<file path="src/rtl/alu_pkg.sv">
// Shared ALU definitions: op codes, funct codes and ALUOp encodings used by the
// operand stage, the ALU and the main control unit.
package alu_pkg;

  localparam int DATA_W = 32;
  localparam int ADDR_W = 5;
  localparam int REG_N  = 2 ** ADDR_W;
  localparam int IMM_W  = 16;
  localparam int OP_W   = 4;
  localparam int FUNCT_W = 6;

  typedef logic [OP_W-1:0]    alu_op_t;
  typedef logic [FUNCT_W-1:0] funct_t;

  // ALU op codes
  localparam alu_op_t OP_AND = 4'b0000;
  localparam alu_op_t OP_OR  = 4'b0001;
  localparam alu_op_t OP_ADD = 4'b0010;
  localparam alu_op_t OP_SUB = 4'b0110;
  localparam alu_op_t OP_SLT = 4'b0111;
  localparam alu_op_t OP_NOR = 4'b1100;

  // R-type funct field values
  localparam funct_t FUNCT_ADD = 6'b100000;
  localparam funct_t FUNCT_SUB = 6'b100010;
  localparam funct_t FUNCT_AND = 6'b100100;
  localparam funct_t FUNCT_OR  = 6'b100101;
  localparam funct_t FUNCT_SLT = 6'b101010;
  localparam funct_t FUNCT_NOR = 6'b100111;

  typedef enum logic [1:0] {
    ALUOP_ADD   = 2'b00,
    ALUOP_SUB   = 2'b01,
    ALUOP_FUNCT = 2'b10,
    ALUOP_OR    = 2'b11
  } aluop_e;

  function automatic logic [DATA_W-1:0] sext_imm(input logic [IMM_W-1:0] imm);
    return {{(DATA_W - IMM_W){imm[IMM_W-1]}}, imm};
  endfunction

endpackage

</file>
<file path="src/rtl/alu_operand_stage_if.sv">
// Issue-stage bus: instruction fields and writeback port in, registered ALU
// inputs out. master = upstream driver, slave = operand stage.
interface alu_operand_stage_if;
  import alu_pkg::*;

  logic                i_valid;
  logic                i_stall;
  logic                i_flush;
  logic [ADDR_W-1:0]   i_u5_rs;
  logic [ADDR_W-1:0]   i_u5_rt;
  logic [1:0]          i_u2_aluop;
  funct_t              i_u6_funct;
  logic                i_alusrc;
  logic [IMM_W-1:0]    i_u16_imm;
  logic                i_we;
  logic [ADDR_W-1:0]   i_u5_wa;
  logic [DATA_W-1:0]   i_u32_wd;

  logic                o_valid;
  alu_op_t             o_u4_op;
  logic [DATA_W-1:0]   o_u32_din1;
  logic [DATA_W-1:0]   o_u32_din2;
  logic                o_illegal;

  modport master (
    output i_valid, i_stall, i_flush, i_u5_rs, i_u5_rt, i_u2_aluop, i_u6_funct,
           i_alusrc, i_u16_imm, i_we, i_u5_wa, i_u32_wd,
    input  o_valid, o_u4_op, o_u32_din1, o_u32_din2, o_illegal
  );

  modport slave (
    input  i_valid, i_stall, i_flush, i_u5_rs, i_u5_rt, i_u2_aluop, i_u6_funct,
           i_alusrc, i_u16_imm, i_we, i_u5_wa, i_u32_wd,
    output o_valid, o_u4_op, o_u32_din1, o_u32_din2, o_illegal
  );

endinterface

</file>
<file path="src/rtl/regfile_2r1w.sv">
// 2-read / 1-write register file with hard-wired zero r0, synchronous reset and
// write-through bypass so a same-cycle write is visible on the read ports.
module regfile_2r1w #(
  parameter int DATA_W = 32,
  parameter int ADDR_W = 5,
  parameter int REG_N  = 32
) (
  input  logic              clk_i,
  input  logic              rst_i,
  input  logic              we_i,
  input  logic [ADDR_W-1:0] wa_i,
  input  logic [DATA_W-1:0] wd_i,
  input  logic [ADDR_W-1:0] ra1_i,
  input  logic [ADDR_W-1:0] ra2_i,
  output logic [DATA_W-1:0] rd1_o,
  output logic [DATA_W-1:0] rd2_o
);

  logic [DATA_W-1:0] mem_q [REG_N];
  logic              wr_en;

  assign wr_en = we_i && (wa_i != '0);

  always_ff @(posedge clk_i) begin
    if (rst_i) begin
      for (int i = 0; i < REG_N; i++) begin
        mem_q[i] <= '0;
      end
    end else if (wr_en) begin
      mem_q[wa_i] <= wd_i;
    end
  end

  assign rd1_o = (ra1_i == '0)              ? '0   :
                 (wr_en && wa_i == ra1_i)   ? wd_i :
                                              mem_q[ra1_i];

  assign rd2_o = (ra2_i == '0)              ? '0   :
                 (wr_en && wa_i == ra2_i)   ? wd_i :
                                              mem_q[ra2_i];

endmodule

</file>
<file path="src/rtl/alu_operand_stage.sv">
// Issue stage feeding the ALU: register read, ALUOp/funct decode, imm16 select,
// and a 1-cycle output register with flush/stall and stall-time operand refresh.
module alu_operand_stage
  import alu_pkg::*;
(
  input  logic               i_clk,
  input  logic               i_rst,
  alu_operand_stage_if.slave bus
);

  logic [DATA_W-1:0] rd1;
  logic [DATA_W-1:0] rd2;

  regfile_2r1w #(
    .DATA_W (DATA_W),
    .ADDR_W (ADDR_W),
    .REG_N  (REG_N)
  ) u_regfile (
    .clk_i  (i_clk),
    .rst_i  (i_rst),
    .we_i   (bus.i_we),
    .wa_i   (bus.i_u5_wa),
    .wd_i   (bus.i_u32_wd),
    .ra1_i  (bus.i_u5_rs),
    .ra2_i  (bus.i_u5_rt),
    .rd1_o  (rd1),
    .rd2_o  (rd2)
  );

  alu_op_t dec_op;
  logic    dec_ill;

  always_comb begin
    dec_op  = OP_AND;
    dec_ill = 1'b0;
    case (aluop_e'(bus.i_u2_aluop))
      ALUOP_ADD: dec_op = OP_ADD;
      ALUOP_SUB: dec_op = OP_SUB;
      ALUOP_OR:  dec_op = OP_OR;
      ALUOP_FUNCT: begin
        case (bus.i_u6_funct)
          FUNCT_ADD: dec_op = OP_ADD;
          FUNCT_SUB: dec_op = OP_SUB;
          FUNCT_AND: dec_op = OP_AND;
          FUNCT_OR:  dec_op = OP_OR;
          FUNCT_SLT: dec_op = OP_SLT;
          FUNCT_NOR: dec_op = OP_NOR;
          default: begin
            dec_op  = OP_AND;
            dec_ill = 1'b1;
          end
        endcase
      end
      default: dec_op = OP_AND;
    endcase
  end

  logic [DATA_W-1:0] opnd2;
  logic              wb_hit;

  assign opnd2  = bus.i_alusrc ? sext_imm(bus.i_u16_imm) : rd2;
  assign wb_hit = bus.i_we && (bus.i_u5_wa != '0);

  logic              valid_q, valid_d;
  alu_op_t           op_q, op_d;
  logic [DATA_W-1:0] din1_q, din1_d;
  logic [DATA_W-1:0] din2_q, din2_d;
  logic              ill_q, ill_d;
  logic [ADDR_W-1:0] hrs_q, hrs_d;
  logic [ADDR_W-1:0] hrt_q, hrt_d;
  logic              hsrc_q, hsrc_d;

  always_comb begin
    valid_d = valid_q;
    op_d    = op_q;
    din1_d  = din1_q;
    din2_d  = din2_q;
    ill_d   = ill_q;
    hrs_d   = hrs_q;
    hrt_d   = hrt_q;
    hsrc_d  = hsrc_q;
    if (bus.i_flush) begin
      valid_d = 1'b0;
      ill_d   = 1'b0;
    end else if (bus.i_stall) begin
      // A held instruction must not miss a writeback that lands while it waits.
      if (valid_q && wb_hit) begin
        if (bus.i_u5_wa == hrs_q) begin
          din1_d = bus.i_u32_wd;
        end
        if (bus.i_u5_wa == hrt_q && !hsrc_q) begin
          din2_d = bus.i_u32_wd;
        end
      end
    end else begin
      valid_d = bus.i_valid;
      op_d    = dec_op;
      din1_d  = rd1;
      din2_d  = opnd2;
      ill_d   = bus.i_valid && dec_ill;
      hrs_d   = bus.i_u5_rs;
      hrt_d   = bus.i_u5_rt;
      hsrc_d  = bus.i_alusrc;
    end
  end

  always_ff @(posedge i_clk) begin
    if (i_rst) begin
      valid_q <= 1'b0;
      op_q    <= OP_AND;
      din1_q  <= '0;
      din2_q  <= '0;
      ill_q   <= 1'b0;
      hrs_q   <= '0;
      hrt_q   <= '0;
      hsrc_q  <= 1'b0;
    end else begin
      valid_q <= valid_d;
      op_q    <= op_d;
      din1_q  <= din1_d;
      din2_q  <= din2_d;
      ill_q   <= ill_d;
      hrs_q   <= hrs_d;
      hrt_q   <= hrt_d;
      hsrc_q  <= hsrc_d;
    end
  end

  assign bus.o_valid    = valid_q;
  assign bus.o_u4_op    = op_q;
  assign bus.o_u32_din1 = din1_q;
  assign bus.o_u32_din2 = din2_q;
  assign bus.o_illegal  = ill_q;

endmodule

</file>
<file path="src/flat_wrapper.sv">
// flat-port wrapper written by rule: the top's interface ports become plain ports
module alu_operand_stage_flat import alu_pkg::*;
  (i_clk, i_rst, bus_i_valid, bus_i_stall, bus_i_flush, bus_i_u5_rs, bus_i_u5_rt, bus_i_u2_aluop, bus_i_u6_funct, bus_i_alusrc, bus_i_u16_imm, bus_i_we, bus_i_u5_wa, bus_i_u32_wd, bus_o_valid, bus_o_u4_op, bus_o_u32_din1, bus_o_u32_din2, bus_o_illegal);
  alu_operand_stage_if bus_i ();
  input  logic i_clk;
  input  logic i_rst;
  input wire logic [$bits(bus_i.i_valid)-1:0] bus_i_valid;
  input wire logic [$bits(bus_i.i_stall)-1:0] bus_i_stall;
  input wire logic [$bits(bus_i.i_flush)-1:0] bus_i_flush;
  input wire logic [$bits(bus_i.i_u5_rs)-1:0] bus_i_u5_rs;
  input wire logic [$bits(bus_i.i_u5_rt)-1:0] bus_i_u5_rt;
  input wire logic [$bits(bus_i.i_u2_aluop)-1:0] bus_i_u2_aluop;
  input wire logic [$bits(bus_i.i_u6_funct)-1:0] bus_i_u6_funct;
  input wire logic [$bits(bus_i.i_alusrc)-1:0] bus_i_alusrc;
  input wire logic [$bits(bus_i.i_u16_imm)-1:0] bus_i_u16_imm;
  input wire logic [$bits(bus_i.i_we)-1:0] bus_i_we;
  input wire logic [$bits(bus_i.i_u5_wa)-1:0] bus_i_u5_wa;
  input wire logic [$bits(bus_i.i_u32_wd)-1:0] bus_i_u32_wd;
  output wire logic [$bits(bus_i.o_valid)-1:0] bus_o_valid;
  output wire logic [$bits(bus_i.o_u4_op)-1:0] bus_o_u4_op;
  output wire logic [$bits(bus_i.o_u32_din1)-1:0] bus_o_u32_din1;
  output wire logic [$bits(bus_i.o_u32_din2)-1:0] bus_o_u32_din2;
  output wire logic [$bits(bus_i.o_illegal)-1:0] bus_o_illegal;
  assign bus_i.i_valid = bus_i_valid;
  assign bus_i.i_stall = bus_i_stall;
  assign bus_i.i_flush = bus_i_flush;
  assign bus_i.i_u5_rs = bus_i_u5_rs;
  assign bus_i.i_u5_rt = bus_i_u5_rt;
  assign bus_i.i_u2_aluop = bus_i_u2_aluop;
  assign bus_i.i_u6_funct = bus_i_u6_funct;
  assign bus_i.i_alusrc = bus_i_alusrc;
  assign bus_i.i_u16_imm = bus_i_u16_imm;
  assign bus_i.i_we = bus_i_we;
  assign bus_i.i_u5_wa = bus_i_u5_wa;
  assign bus_i.i_u32_wd = bus_i_u32_wd;
  assign bus_o_valid = bus_i.o_valid;
  assign bus_o_u4_op = bus_i.o_u4_op;
  assign bus_o_u32_din1 = bus_i.o_u32_din1;
  assign bus_o_u32_din2 = bus_i.o_u32_din2;
  assign bus_o_illegal = bus_i.o_illegal;
  alu_operand_stage u_core (.i_clk(i_clk), .i_rst(i_rst), .bus(bus_i));
endmodule
</file>
<file path="config.mk">
export PLATFORM = ihp-sg13g2
export DESIGN_NAME = alu_operand_stage_flat
export DESIGN_NICKNAME = d
export VERILOG_FILES = /design/src/rtl/alu_pkg.sv /design/src/rtl/alu_operand_stage_if.sv /design/src/rtl/regfile_2r1w.sv /design/src/rtl/alu_operand_stage.sv /design/src/flat_wrapper.sv
export SDC_FILE = /design/constraint.sdc
export NUM_CORES = 2
export LEC_CHECK = 0
export BUFFER_PORTS_ARGS = -buffer_cell sg13g2_buf_2
export CORE_MARGIN = 20
export CORE_UTILIZATION = 44
export CTS_CLUSTER_DIAMETER = 150
export DETAILED_ROUTE_END_ITERATION = 7
export PLACE_DENSITY_LB_ADDON = 0.15
export SLEW_MARGIN = 15
export SYNTH_ARGS = -nofsm -noshare
export SYNTH_HDL_FRONTEND = slang
export SYNTH_SLANG_ARGS = --single-unit
</file>
<file path="constraint.sdc">
create_clock -name i_clk -period 1.2 [get_ports i_clk]
set_clock_uncertainty 0.05 [all_clocks]
set_input_delay 0.06 -clock i_clk [delete_from_list [all_inputs] [get_ports i_clk]]
set_output_delay 0.06 -clock i_clk [all_outputs]
set_load 0.02 [all_outputs]
</file>
==> run summary <==
Worst Tran Pin Value -> 0.508 ns
startpoint types -> flop
final hold vios -> 0
Clock Latency Late Sink -> 0.44 ns
largest net degree at the start of global routing -> 17
post-synthesis mux area share -> 15.4%
Die Width -> 556 um
Starting Density -> 44.5%
TritonCTS clock tree -> built
Synth Warn # -> 1
fin crit period -> 1.50 ns
CP max FO -> 3
Unique masters post-synth -> 38
Via-to-Cell Ratio -> 6.31
violated checks -> max-fanout violations, negative setup slack
syn avg cell area -> 17.0 um^2
GR Overflow Total -> 0
CTS clk-pin slew, worst paths -> 0.03 ns
Rows -> 135
WP data arrival -> 1.75 ns
WL/cell -> 37.9 um
dpl hpwl -> 291000 um
share of the synthesized area in the top cell type -> 44.9%
# H-tree levels -> 5
register area share after synthesis -> 44.9%
Core Region -> 263000 um^2
global-route wire length before repair -> 514000 um
share of layout cells above drive strength 1 -> 15.0%
Non-Filler Instances -> 9680
critical path required time -> 1.45 ns
Max Cap Viol -> 0
synth-to-layout area growth -> 33.4%
predominant post-synthesis flop cell -> dfrbpq_1
Synth area leaders -> dfrbpq_1 45%, nand2_1 13%, mux4_1 12%
largest family of logic cells by synthesized area -> simple AND/OR/NAND/NOR gates
RSZ-0062 raised after global routing -> true
Hold/Removal Path Class -> input pin to flop
vias in the first global route -> 59600
Leak -> 7890 nW
Inserted Clock Buffers -> 185
Starting DRT DRC Count -> 4588
PD cells -> 597 nW/um^2
most frequent cell after synthesis -> nand2_1
simple logic cell fraction of the synthesized area -> 18.3%
max-fanout violation count -> 1
post-synthesis register bit count -> 1073
post-synthesis compound-gate area fraction -> 13.1%
# IOs -> 148
Die H -> 556 um
WL final -> 367000 um
drt pass-1 iters -> 5
Synth area leader -> dfrbpq_1
DRC Markers -> 0
slew margin rel. -> 79.8%
total power -> 93.1 mW
outcome -> complete, but fails checks
root buffer cell -> buf_16
GPL Wtd Cong -> 0.580
Metal2 WL -> 170000 um
VDD IR max -> 0.0516 V
slack of the critical path -> -0.303 ns
input/output buffers -> 147
Final #Nets -> 9746
initial antenna violation count -> 4
fin. max-slew vios -> 0
GR Util All Layers -> 14.9%
critical path class -> flop to flop
placed instance count -> 9391
CP endpoint kind -> flop
n_taps -> 0
FMAX -> 0.665 GHz
Synth Instances -> 6868
final setup vio count -> 169
routed wl Metal3 -> 173000 um
Routed Antenna Nets -> 0
Vias -> 61000
Clock Path Buffers -> 4
Tcrit/Tclk final -> 125%
xor-xnor portion of the synthesized cell area -> 0.223%
WL Metal4 -> 20700 um
top cells by count, synth -> 2158 x nand2_1, 1181 x o21ai_1, 1073 x dfrbpq_1, 358 x mux4_1, 280 x buf_1
Post-Syn Area -> 117000 um^2
die area -> 309000 um^2
clk sink count -> 1073
per-layer routing:
layer | vias to the layer above | GRT usage, % | share of wire (%)
Metal1 | 29700 | - | -
Metal2 | 28800 | 33.7 | 46
Metal3 | 2485 | 25.7 | 47
Metal4 | 95 | 0.566 | 5.6
Metal5 | - | 0.269 | 0.64
flip-flops by register name (all words and copies together) (netlist names):
name / flops
u_core.hrt_q: 5
u_core.bus.o_illegal: 1
u_core.hsrc_q: 1
u_core.bus.o_u4_op: 4
u_core.bus.o_u32_din1: 32
u_core.u_regfile.mem_q: 992
u_core.hrs_q: 5
u_core.bus.o_valid: 1
u_core.bus.o_u32_din2: 32
final timing paths:
path | from | to | slack (ns) | cells past startpoint
worst max-delay path | u_core.hrt_q[4] | u_core.bus.o_u32_din2[20] | -0.30 | 10
worst min-delay path | bus_i_stall | u_core.bus.o_u32_din1[27] | 0.14 | 6
worst max register to register | u_core.hrt_q[4] | u_core.bus.o_u32_din2[20] | -0.30 | 10
worst min register to register | u_core.u_regfile.mem_q[7][22] | u_core.u_regfile.mem_q[7][22] | 0.26 | 2
power by group:
| group | switching (mW) | internal [mW] |
|---|---|---|
| logic | 4.20 | 3.94 |
| clock network | 12.3 | 23.6 |
| registers | 0.225 | 48.9 |
| total | 16.7 | 76.4 |
repair_timing:
action | CTS | global route
resized for setup | 83 | 35
hold buffers | 72 | 0
pin swaps | 45 | 20
setup buffers | 29 | 8
endpoints found under the hold margin | 643 | 0
endpoints found under the setup margin | 66 | 103
cells in the final DEF, fill, tap and decap left out, types with 243 or more instances in the layout:
master,n
nand2_1,2155
o21ai_1,1181
buf_8,411
tiehi,1073
buf_1,1083
dfrbpq_1,1055
mux4_1,358
buf_2,468
mux2_1,243
buf_16,326
metrics by stage:
stage | util (%) | hold slack, ns | setup TNS [ns] | instance area [um^2] | worst slack [ns]
after CTS | 59.3 | 0.00771 | -10.76 | 156000 | -0.255
after global routing | 59.4 | 0.0535 | -16.17 | 156000 | -0.352
final | 59.4 | 0.144 | -13.89 | 156000 | -0.303
after detailed placement | 55.3 | 0.217 | -351.24 | 145000 | -0.722
after floorplan | - | 0.119 | -0.206 | 125000 | -0.0343
after global placement | 55.2 | 0.209 | -328.95 | 145000 | -0.750
layout make-up:
cell class                      count  area (um^2)
Multi-Input combinational cell   4973        55300
Inverter                           35          194
Antenna cell                        2         10.9
Timing Repair Buffer             2327        31300
Sequential cell                  1073        52600
Clock inverter                      3         27.2
Tie cell                         1073         7790
Fill cell                       13500       107000
Clock buffer                      194         8800
worst max-delay path, cell delays in order, from the launching register on:
cell and delay [ns]:
dfrbpq_2 0.20, xnor2_1 0.10, nand4_1 0.12, buf_2 0.12, buf_8 0.08, nor2_2 0.08, buf_8 0.10, nand3_1 0.18
o21ai_1 0.13, buf_8 0.13, a221oi_1 0.08
logic make-up after synthesis:
| family | count (synthesis) |
|---|---|
| and+or+nand+nor | 2761 |
| other | 1 |
| AOI/OAI and AO/OA | 1593 |
| muxes | 601 |
| xor gates and xnor gates | 18 |
| buffers and inverters | 821 |
| DFF | 1073 |
(Power assumes the default switching activity.)
